**config.mk**
```make
export PLATFORM = ihp-sg13g2
export DESIGN_NAME = led_arbiter
export DESIGN_NICKNAME = d
export VERILOG_FILES = /design/src/rtl/led_arbiter.sv
export SDC_FILE = /design/constraint.sdc
export NUM_CORES = 1
export LEC_CHECK = 0
export BUFFER_PORTS_ARGS = -buffer_cell sg13g2_buf_2
export CAP_MARGIN = 20
export CORE_ASPECT_RATIO = 1.2
export CORE_MARGIN = 20
export CORE_UTILIZATION = 40
export CTS_CLUSTER_DIAMETER = 40
export CTS_CLUSTER_SIZE = 6
export DETAILED_ROUTE_END_ITERATION = 10
export PLACE_DENSITY = 0.66
export SYNTH_ARGS = -nofsm -noshare
export SYNTH_HDL_FRONTEND = slang
export SYNTH_SLANG_ARGS = --single-unit
```
**constraint.sdc**
```tcl
create_clock -name pG0 -period 1.5 [get_ports pG0]
set_input_delay 0.3 -clock pG0 [delete_from_list [all_inputs] [get_ports pG0]]
set_output_delay 0.3 -clock pG0 [all_outputs]
set_load 0.05 [all_outputs]
```
**src/rtl/led_arbiter.sv**
```systemverilog
// led_arbiter: owns the 4-bit LED bank; heartbeat when idle, round-robin
// loans of HOLD_TICKS prescaler ticks to two requesters via req/gnt/done.
//
// Ports:
//   pG0          clock (posedge)
//   pG1          synchronous active-high reset
//   req[1:0]     per-requester LED request
//   data0/data1  4-bit patterns, held stable while the matching req is high
//   leds[3:0]    LED pin drive (registered)
//   gnt[1:0]     one-cycle grant pulse (registered)
//   done         one-cycle end-of-slot pulse (registered)
//   busy         high while the LEDs are loaned out (registered)
//
// Optional feature: define LED_ARB_GAP_EN to blank the LEDs for up to one
// tick between a slot and the return to the heartbeat.
module led_arbiter #(
    parameter int PRESCALE_W = 10,
    parameter int HOLD_TICKS = 4
) (
    input  logic       pG0,
    input  logic       pG1,
    input  logic [1:0] req,
    input  logic [3:0] data0,
    input  logic [3:0] data1,
    output logic [3:0] leds,
    output logic [1:0] gnt,
    output logic       done,
    output logic       busy
);

    localparam logic [1:0] S_IDLE = 2'd0;
    localparam logic [1:0] S_SHOW = 2'd1;
`ifdef LED_ARB_GAP_EN
    localparam logic [1:0] S_GAP  = 2'd2;
`endif
    localparam logic [7:0] HOLD_LAST = 8'(HOLD_TICKS - 1);

    logic [PRESCALE_W-1:0] r_pre;
    logic [3:0]            r_hb;
    logic [1:0]            r_state;
    logic [7:0]            r_hold;
    logic [3:0]            r_pat;
    logic                  r_last;
    logic [3:0]            r_leds;
    logic [1:0]            r_gnt;
    logic                  r_done;
    logic                  r_busy;

    logic       w_tick;
    logic       w_win;
    logic [3:0] w_hb_nx;
    logic [1:0] w_state_nx;
    logic [7:0] w_hold_nx;
    logic [3:0] w_pat_nx;
    logic       w_last_nx;
    logic [1:0] w_gnt_nx;
    logic       w_done_nx;
    logic [3:0] w_leds_nx;

    assign w_tick  = &r_pre;
    assign w_hb_nx = w_tick ? r_hb + 4'd1 : r_hb;

    // Sole requester wins; on a tie the one that did not win last time.
    always_comb begin
        w_win = ~r_last;
        if (req == 2'b01) w_win = 1'b0;
        if (req == 2'b10) w_win = 1'b1;
    end

    always_comb begin
        w_state_nx = r_state;
        w_hold_nx  = r_hold;
        w_pat_nx   = r_pat;
        w_last_nx  = r_last;
        w_gnt_nx   = 2'b00;
        w_done_nx  = 1'b0;
        case (r_state)
            S_IDLE: begin
                if (|req) begin
                    w_state_nx = S_SHOW;
                    w_pat_nx   = w_win ? data1 : data0;
                    w_last_nx  = w_win;
                    w_hold_nx  = 8'd0;
                    w_gnt_nx   = w_win ? 2'b10 : 2'b01;
                end
            end
            S_SHOW: begin
                if (w_tick) begin
                    if (r_hold == HOLD_LAST) begin
                        w_done_nx  = 1'b1;
`ifdef LED_ARB_GAP_EN
                        w_state_nx = S_GAP;
`else
                        w_state_nx = S_IDLE;
`endif
                    end else begin
                        w_hold_nx = r_hold + 8'd1;
                    end
                end
            end
`ifdef LED_ARB_GAP_EN
            S_GAP: begin
                if (w_tick) w_state_nx = S_IDLE;
            end
`endif
            default: w_state_nx = S_IDLE;
        endcase
    end

    // Outputs are registered from next-state values so they line up
    // with the state they describe.
    always_comb begin
        w_leds_nx = 4'd0;
        if (w_state_nx == S_IDLE) w_leds_nx = w_hb_nx;
        if (w_state_nx == S_SHOW) w_leds_nx = w_pat_nx;
    end

    always_ff @(posedge pG0) begin
        if (pG1) begin
            r_pre   <= '0;
            r_hb    <= 4'd0;
            r_state <= S_IDLE;
            r_hold  <= 8'd0;
            r_pat   <= 4'd0;
            r_last  <= 1'b1;
            r_leds  <= 4'd0;
            r_gnt   <= 2'b00;
            r_done  <= 1'b0;
            r_busy  <= 1'b0;
        end else begin
            r_pre   <= r_pre + PRESCALE_W'(1);
            r_hb    <= w_hb_nx;
            r_state <= w_state_nx;
            r_hold  <= w_hold_nx;
            r_pat   <= w_pat_nx;
            r_last  <= w_last_nx;
            r_leds  <= w_leds_nx;
            r_gnt   <= w_gnt_nx;
            r_done  <= w_done_nx;
            r_busy  <= (w_state_nx != S_IDLE);
        end
    end

    assign leds = r_leds;
    assign gnt  = r_gnt;
    assign done = r_done;
    assign busy = r_busy;

endmodule

```
==> results.sh, run 1 <==
export IMPL_rsz0062_at_grt="false"
export IMPL_crit_type="flip-flop to flip-flop"
export IMPL_cts_resized_gates=0
export IMPL_fmax_mhz=770.7
export IMPL_dieArea_mm2=0.01635
export IMPL_whs_ns=0.2245
export IMPL_drt_iter0_drc=25
export IMPL_hold_viol_final=0
export IMPL_hpwl_um=3534
export IMPL_cp_required_ns=1.60
export IMPL_start_util=0.4262
export IMPL_clk_latency_ns=0.22
export IMPL_clock_tree_buffer_depth=2
export IMPL_final_core_util=0.5088
export IMPL_ios=20
export IMPL_n_tap_cell=0
export IMPL_syn_to_final_growth_pct=19.38
export IMPL_clock_skew_ns=0.003481
export IMPL_r2r_cells=6
export IMPL_cts_made_buffers=9
export IMPL_tns_ns=0
export IMPL_cts_root_buf="buf_4"
export IMPL_placed_area_mm2=0.003520
export IMPL_routed_via_density=5.032
export IMPL_nets=259
export IMPL_synth_commonest_cells="35 x dfrbpq_1, 30 x nor2_1, 16 x nor3_1"
export IMPL_grt_pass1_wl_um=7480
export IMPL_drc=0
export IMPL_post_route_period_util=0.8650
export IMPL_place_congestion=0.4531
export IMPL_grt_max_degree=9
export IMPL_antennaDiodeCount=0
export IMPL_yosysMostFrequentCell="dfrbpq_1"
export IMPL_cp_end_kind="flip-flop"
export IMPL_firstDrtPassIters=4
export IMPL_maxSlewHeadroom=0.9119
export IMPL_dp_slack_ns=0.2301
export IMPL_start_kind="flip-flop"
export IMPL_netlist_area_mm2=0.003081
export IMPL_crit_arrival_ns=1.40
export IMPL_slew_viol_final=0
export IMPL_cts_tree="built"
export IMPL_max_vdd_ir_drop_mv=2.314
export IMPL_htreeDepth=3
export IMPL_drv_fanout=0
export IMPL_powerDensity_mw_per_mm2=511.1
export IMPL_max_cap_violations=0
export IMPL_ys_seq_area_frac=0.5565
export IMPL_avgSynthCellArea_um2=17.31
export IMPL_coreArea_mm2=0.007229
export IMPL_outcome="completed"
export IMPL_drive_gt1_frac=0.1160
export IMPL_synth_top_area_cell="dfrbpq_1"
export IMPL_grt_overflow=0
export IMPL_netlist_cell_type_count=25
export IMPL_die_w_um=120.1
export IMPL_wl_per_cell_um=18.18
export IMPL_ys_warn_count=1
export IMPL_min_period_ns=1.297
export IMPL_path_max_fanout=7
export IMPL_portBuffers=19
export IMPL_whs_path_depth=2
export IMPL_fp_dieH_um=136.1
export IMPL_finalWirelength_um=4546
export IMPL_grt_pass1_vias=1347
export IMPL_post_cts_setup_buffers=0
export IMPL_path_clk_slew_ns=0.04
export IMPL_grt_usage=0.04288
export IMPL_holdBufCountCts=0
export IMPL_tightest_slew_ns=0.2208
export IMPL_synthTopCellsByArea="dfrbpq_1 56%, nor2_1 7.1%, nor3_1 4.7%, xnor2_1 4.7%, xor2_1 3.3%"
export IMPL_synthFlopType="dfrbpq_1"
export IMPL_antenna_left=0
export IMPL_clock_sinks=35
export IMPL_finalSetupViolCount=0
export IMPL_fin_area_mm2=0.003678
export IMPL_timing_final_ws_setup_ns=0.2026
export IMPL_ys_ff_latch=35
export IMPL_leakagePower_nw=233.0
export IMPL_yosys_area_top_type_share=0.5565
export IMPL_hp_class="primary input to flip-flop"
export IMPL_route_vias_total=1258
export IMPL_core_rowCount=24
export IMPL_antenna_found_initial=0
export IMPL_syn_inst=178
power by group:
group          switching, mW  internal [mW]
Sequential           0.00789           1.30
Clock                  0.220          0.229
Combinational         0.0820         0.0441
Total                  0.310           1.57
flip-flops by register name, indices dropped and copies added, names as in the netlist:
signal,cells
busy,1
r_pre,10
done,1
r_hold,8
r_hb,4
r_pat,4
leds,4
gnt,2
r_last,1
layout by cell type, fill, tap and decap left out, types with 8 or more instances in the layout:
| master | Yosys | layout |
|---|---|---|
| dfrbpq_1 | 35 | 35 |
| tiehi | 1 | 35 |
| nor2_1 | 30 | 30 |
| buf_2 | 0 | 19 |
| inv_1 | 11 | 16 |
| nor3_1 | 16 | 16 |
| buf_1 | 6 | 12 |
| and2_1 | 11 | 11 |
| xnor2_1 | 10 | 10 |
| buf_4 | 0 | 9 |
| nand2_1 | 8 | 8 |
worst max-delay path, cell delays in order (launching register included):
cell      delay (ns)
dfrbpq_1        0.22
nand4_1         0.20
nor4_2          0.18
buf_1           0.18
o21ai_1         0.15
or3_1           0.18
a21oi_1         0.07
area by class of cell:
cell class	instances	area [um^2]
Fill cell	431	3551
Sequential cell	35	1715
Multi-Input combinational cell	124	1232
Timing Repair Buffer	31	259.5
Tie cell	35	254.0
Clock buffer	9	130.6
Inverter	11	59.88
Clock inverter	5	27.22
through the flow:
step / cells / power [mW]
after floorplan: 212 / 1.406
after global placement: 236 / 1.442
after global routing: 250 / 1.954
after detailed placement: 236 / 1.444
final: 250 / 1.880
after CTS: 250 / 1.898
per-layer routing:
| metal | vias up | wire [um] | track usage | share of wire |
|---|---|---|---|---|
| Metal5 | - | 0 | 0 | 0 |
| Metal4 | 0 | 66 | 0 | 0.015 |
| Metal3 | 9 | 1769 | 0.06093 | 0.39 |
| Metal2 | 525 | 2711 | 0.1182 | 0.60 |
| Metal1 | 724 | - | - | - |
logic make-up after synthesis:
family / after synthesis / synth area share
AOI/OAI and AO/OA: 9 / 0.02768
buffers and inverters: 18 / 0.04122
xor gates and xnor gates: 17 / 0.08009
other: 1 / 0.002356
and+or+nand+nor: 97 / 0.2862
muxes: 1 / 0.005889
DFF: 35 / 0.5565
path summary, 6_finish.rpt:
path	from	endpoint	slack (ns)
worst max register to register	r_pre[0]	r_hold[7]	0.20
worst min register to register	r_hold[3]	r_hold[3]	0.31
worst max-delay path	r_pre[0]	r_hold[7]	0.20
worst min-delay path	pG1	leds[1]	0.22
Note: power is estimated with default switching activity, not from simulation.
==> run 2, diff against run 1 <==
- CORE_UTILIZATION: 40 -> 45
- PLACE_DENSITY: 0.66 -> 0.72
==> run 2 against run 1 <==
Sequential power barely moved. First-iteration DRC count rose to 3.8 times the previous value. Register-to-register slack got worse by 0.02 ns. Worst hold slack better by 0.025 ns. Non-clock buffer count shrank 2. Fmax fell by 1.8%. Via count increased by 2.4%. Wire length fell by 1.9%. Utilization up 5.0 points. Cell area down 0.39%. Clock power about the same. Critical path type unchanged. Largest power group unchanged.
==> results.sh, run 2 (synthesized netlist as in run 1, its figures left out) <==
export IMPL_antenna_found_initial=0
export IMPL_grt_overflow=0
export IMPL_placed_cells=234
export IMPL_ios=20
export IMPL_finalWirelength_um=4458
export IMPL_route_metal4_wl_um=118
export IMPL_critPathTopFamily="simple AND/OR/NAND/NOR gates"
export IMPL_routed_via_density=5.194
export IMPL_wl_metal2_um=2523
export IMPL_fillCellCount=367
export IMPL_antennaDiodeCount=0
export IMPL_whs_path_depth=2
export IMPL_stdcell_count=248
export IMPL_path_clk_slew_ns=0.04
export IMPL_hold_viol_final=0
export IMPL_antenna_left=0
export IMPL_syn_to_final_growth_pct=18.90
export IMPL_finalSetupViolCount=0
export IMPL_slowest_stage="nor4_2"
export IMPL_crit_buf_inv=1
export IMPL_crit_type="flip-flop to flip-flop"
export IMPL_largest_reg_flops=10
export IMPL_route_vias_total=1288
export IMPL_dieArea_mm2=0.01509
export IMPL_holdCritStartpoint="pG1"
export IMPL_timing_rr_end="leds[1]"
export IMPL_grt_pass1_vias=1285
export IMPL_cp_required_ns=1.59
export IMPL_cts_tree="built"
export IMPL_hp_class="primary input to flip-flop"
export IMPL_drv_fanout=0
export IMPL_largest_register="r_pre"
export IMPL_placed_area_mm2=0.003505
export IMPL_clock_skew_ns=0.006254
export IMPL_clock_tree_buffer_depth=2
export IMPL_grt_usage=0.04454
export IMPL_fin_area_mm2=0.003663
export IMPL_cts_root_buf="buf_4"
export IMPL_start_util=0.4702
export IMPL_outcome="completed"
export IMPL_powerDensity_mw_per_mm2=512.5
export IMPL_cts_resized_gates=0
export IMPL_r2r_start="r_pre[0]"
export IMPL_die_w_um=115.5
export IMPL_htreeDepth=3
export IMPL_min_to="leds[0]"
export IMPL_tightest_slew_ns=0.2548
export IMPL_start_kind="flip-flop"
export IMPL_slowest_delay_ns=0.26
export IMPL_min_period_ns=1.321
export IMPL_holdBufCountCts=0
export IMPL_fmax_mhz=757.0
export IMPL_place_congestion=0.5019
export IMPL_route_metal3_wl_um=1816
export IMPL_path_max_fanout=6
export IMPL_post_route_period_util=0.8807
export IMPL_worst_r2r_setup_slack_ns=0.18
export IMPL_drive_gt1_frac=0.1169
export IMPL_final_core_util=0.5591
export IMPL_rsz0062_at_grt="false"
export IMPL_max_cap_violations=0
export IMPL_crit_arrival_ns=1.41
export IMPL_drc=0
export IMPL_clk_latency_ns=0.23
export IMPL_tns_ns=0
export IMPL_power_mw=1.878
export IMPL_drt_iter0_drc=94
export IMPL_portBuffers=19
export IMPL_fp_dieH_um=130.6
export IMPL_grt_max_degree=9
export IMPL_slew_viol_final=0
export IMPL_maxUsedRoutingLayer="Metal4"
export IMPL_post_cts_setup_buffers=0
export IMPL_core_rowCount=23
export IMPL_leakagePower_nw=192.5
export IMPL_n_tap_cell=0
export IMPL_cp_end_kind="flip-flop"
export IMPL_r2r_cells=6
export IMPL_clock_sinks=35
export IMPL_worstSetupStartpoint="r_pre[0]"
export IMPL_grt_pass1_wl_um=7214
export IMPL_cts_made_buffers=9
export IMPL_maxSlewHeadroom=0.8984
export IMPL_coreArea_mm2=0.006552
export IMPL_wl_per_cell_um=17.98
export IMPL_most_common_layout_cells="35 x dfrbpq_1, 35 x tiehi, 30 x nor2_1"
export IMPL_largestRegisters="r_pre: 10 flops, r_hold: 8 flops"
export IMPL_hpwl_um=3486
export IMPL_max_vdd_ir_drop_mv=4.092
export IMPL_firstDrtPassIters=4
export IMPL_nets=257
export IMPL_crit_chain="nand4_1 -> nor4_2 -> a21o_1 -> buf_1 -> nor4_1 -> nor3_1"
==> run 2: worst max-delay path by stage <==
stage	depth (start not counted)	endpoint	slack [ns]
after global routing	6	leds[2]	0.02
after global placement	6	leds[1]	0.25
final	6	leds[1]	0.18
after floorplan	5	r_hold[7]	0.23
after detailed placement	6	leds[1]	0.20
after CTS	6	leds[1]	0.18
==> run 2: where the power goes <==
group | internal, mW | switching [mW] | total, mW
Clock | 0.229 | 0.219 | 0.449
Combinational | 0.0432 | 0.0817 | 0.125
Sequential | 1.30 | 0.00793 | 1.30
Total | 1.57 | 0.309 | 1.88
==> run 2: cell type report <==
cell class | count | area, um^2 | share of cell area
inverters | 11 | 59.88 | 0.01634
clock buffers | 9 | 130.6 | 0.03566
multi-input cells | 124 | 1232 | 0.3363
flip-flops and latches | 35 | 1715 | 0.4681
clock inverters | 5 | 27.22 | 0.007429
tie cells | 35 | 254.0 | 0.06934
repair buffers | 29 | 244.9 | 0.06686
==> run 2: metrics by stage <==
step	hold slack [ns]	setup WS, ns
floorplan	0.2714	0.2318
global placement	0.2825	0.2526
detailed placement	0.2885	0.2020
CTS	0.2397	0.1848
global route	0.2353	0.02146
finish	0.2498	0.1790
==> run 2: layer usage <==
metal   GRT usage  up-vias
Metal3    0.06383       23
Metal4          0        0
Metal5          0        -
Metal1          -      720
Metal2     0.1222      545
==> run 3, diff against run 2 <==
- ABC_AREA: unset -> 1
==> run 3 against run 2 <==
Worst setup slack got worse by 0.090 ns. Sequential power barely moved. Die area fell by 3.0%. Worst hold slack improved by 0.017 ns. Flip-flop and latch count did not move. Via count fell by 4.0%. Sequential share of layout area rose by 0.47 points. Synthesized area fell by 4.4%. Wire length fell by 2.9%. Critical path type unchanged. Highest routed layer unchanged.
==> results.sh, run 3 <==
export IMPL_path_clk_slew_ns=0.04
export IMPL_netlist_cell_type_count=26
export IMPL_ys_seq_area_frac=0.5823
export IMPL_finalSetupViolCount=0
export IMPL_start_util=0.4822
export IMPL_yosys_area_top_type_share=0.5823
export IMPL_synthFlopType="dfrbpq_1"
export IMPL_slowest_delay_ns=0.19
export IMPL_tightest_slew_ns=0.1529
export IMPL_antennaDiodeCount=0
export IMPL_fmax_mhz=708.8
export IMPL_routed_via_density=4.736
export IMPL_crit_buf_inv=2
export IMPL_min_period_ns=1.411
export IMPL_die_w_um=113.8
export IMPL_crit_arrival_ns=1.51
export IMPL_fin_area_mm2=0.003631
export IMPL_synth_top_area_cell="dfrbpq_1"
export IMPL_grt_usage=0.04604
export IMPL_ios=20
export IMPL_critPathTopFamily="simple AND/OR/NAND/NOR gates"
export IMPL_crit_type="flip-flop to flip-flop"
export IMPL_largestRegisters="r_pre: 10 flops, r_hold: 8 flops"
export IMPL_core_rowCount=22
export IMPL_antenna_found_initial=0
export IMPL_syn_inst=182
export IMPL_clock_tree_buffer_depth=2
export IMPL_synth_commonest_cells="35 x dfrbpq_1, 29 x nor2_1, 26 x inv_1"
export IMPL_grt_max_degree=9
export IMPL_stdcell_count=261
export IMPL_clock_sinks=35
export IMPL_timing_final_ws_setup_ns=0.08916
export IMPL_ys_ff_latch=35
export IMPL_crit_chain="nand2_2 -> nor3_2 -> nand3_1 -> nor3_2 -> buf_2 -> nand2_2 -> nor2b_2 -> nand3_1 -> nand2_2 -> buf_1 -> nand2_1 -> nor2b_1 -> nor3_2"
export IMPL_grt_overflow=0
export IMPL_largest_reg_flops=10
export IMPL_cts_made_buffers=9
export IMPL_grt_pass1_vias=1247
export IMPL_placed_cells=243
export IMPL_netlist_area_mm2=0.002945
export IMPL_coreArea_mm2=0.006107
export IMPL_n_tap_cell=0
export IMPL_yosysMostFrequentCell="dfrbpq_1"
export IMPL_rsz0062_at_grt="true"
export IMPL_htreeDepth=3
export IMPL_drive_gt1_frac=0.1916
export IMPL_post_route_period_util=0.9406
export IMPL_syn_to_final_growth_pct=23.29
export IMPL_most_common_layout_cells="35 x tiehi, 34 x dfrbpq_1, 31 x inv_1"
export IMPL_nets=270
export IMPL_clk_latency_ns=0.22
export IMPL_drv_fanout=0
export IMPL_start_kind="flip-flop"
export IMPL_outcome="completed"
export IMPL_ys_warn_count=1
export IMPL_slowest_stage="dfrbpq_1"
export IMPL_hold_viol_final=0
export IMPL_powerDensity_mw_per_mm2=516.6
export IMPL_slew_viol_final=0
export IMPL_place_congestion=0.5091
export IMPL_placed_area_mm2=0.003431
export IMPL_avgSynthCellArea_um2=16.18
export IMPL_finalWirelength_um=4329
export IMPL_hp_class="flip-flop to flip-flop"
export IMPL_cts_tree="built"
export IMPL_drt_iter0_drc=34
export IMPL_hpwl_um=3305
export IMPL_final_core_util=0.5945
export IMPL_path_max_fanout=5
export IMPL_route_vias_total=1236
export IMPL_max_cap_violations=0
export IMPL_drc=0
export IMPL_cp_end_kind="flip-flop"
export IMPL_clock_skew_ns=0.003765
export IMPL_fillCellCount=339
export IMPL_fp_dieH_um=128.6
export IMPL_cp_required_ns=1.60
export IMPL_cts_root_buf="buf_4"
export IMPL_firstDrtPassIters=4
export IMPL_max_vdd_ir_drop_mv=4.266
export IMPL_leakagePower_nw=167.9
export IMPL_whs_ns=0.2667
export IMPL_maxSlewHeadroom=0.9390
export IMPL_final_common_cell="tiehi"
export IMPL_grt_pass1_wl_um=7048
export IMPL_synthTopCellsByArea="dfrbpq_1 58%, nor2_1 7.1%, nor3_1 4.9%, inv_1 4.8%, nand2_1 3.7%"
export IMPL_largest_register="r_pre"
export IMPL_portBuffers=19
export IMPL_dp_slack_ns=0.09161
export IMPL_antenna_left=0
export IMPL_wl_per_cell_um=16.59
export IMPL_dieArea_mm2=0.01464
run 3: changes by cell type after synthesis, sizes merged, moves of 7 or more:
cell / delta
inv: +18
xnor2: -8
nor4: -7
and2: -10
a21oi: +8
xor2: -7
nand2: +12
run 3: final timing paths:
| check | startpoint | endpoint | slack [ns] | depth (start not counted) |
|---|---|---|---|---|
| setup / recovery | r_pre[1] | r_hold[6] | 0.09 | 13 |
| hold reg to reg | r_pre[0] | r_pre[0] | 0.27 | 1 |
| setup reg to reg | r_pre[1] | r_hold[6] | 0.09 | 13 |
| hold / removal | r_pre[0] | r_pre[0] | 0.27 | 1 |
run 3: stage by stage:
stage,power [mW],setup TNS [ns]
detailed placement,1.442,0
global placement,1.440,0
CTS,1.891,0
floorplan,1.401,0
finish,1.876,0
global route,1.947,-0.01035
run 3: area by class of cell:
class / instances / area (um^2) / area share
multi-input cells: 115 / 1056 / 0.2909
flip-flops and latches: 35 / 1716 / 0.4728
tie cells: 35 / 254.0 / 0.06997
clock buffers: 9 / 130.6 / 0.03598
inverters: 29 / 163.3 / 0.04498
clock inverters: 5 / 27.22 / 0.007496
repair buffers: 33 / 283.0 / 0.07796
run 3: logic make-up after synthesis:
group | Yosys count | share of synthesized area
simple gates | 90 | 0.2705
flops | 35 | 0.5823
buf+inv | 31 | 0.06038
compound gates | 23 | 0.07454
xor+xnor | 2 | 0.009858
other cells | 1 | 0.002465
run 3: repair_timing:
| item | 4_1_cts | 5_1_grt |
|---|---|---|
| setup endpoints to repair | 0 | 7 |
| setup buffers | 0 | 4 |
| hold buffers | 0 | 0 |
| gates resized for setup | 0 | 3 |
run 3: per-layer routing:
| metal | vias up | track usage | share of wire | wire length [um] |
|---|---|---|---|---|
| Metal1 | 730 | - | - | - |
| Metal2 | 494 | 0.1175 | 0.56 | 2421 |
| Metal3 | 12 | 0.07222 | 0.42 | 1809 |
| Metal4 | 0 | 0 | 0.023 | 98 |
| Metal5 | - | 0 | 0 | 0 |
run 3: where the power goes:
| group | total [mW] | switching [mW] | internal [mW] |
|---|---|---|---|
| combinational | 0.126 | 0.0873 | 0.0390 |
| clock | 0.445 | 0.215 | 0.229 |
| sequential | 1.30 | 0.00782 | 1.30 |
| total | 1.88 | 0.310 | 1.57 |
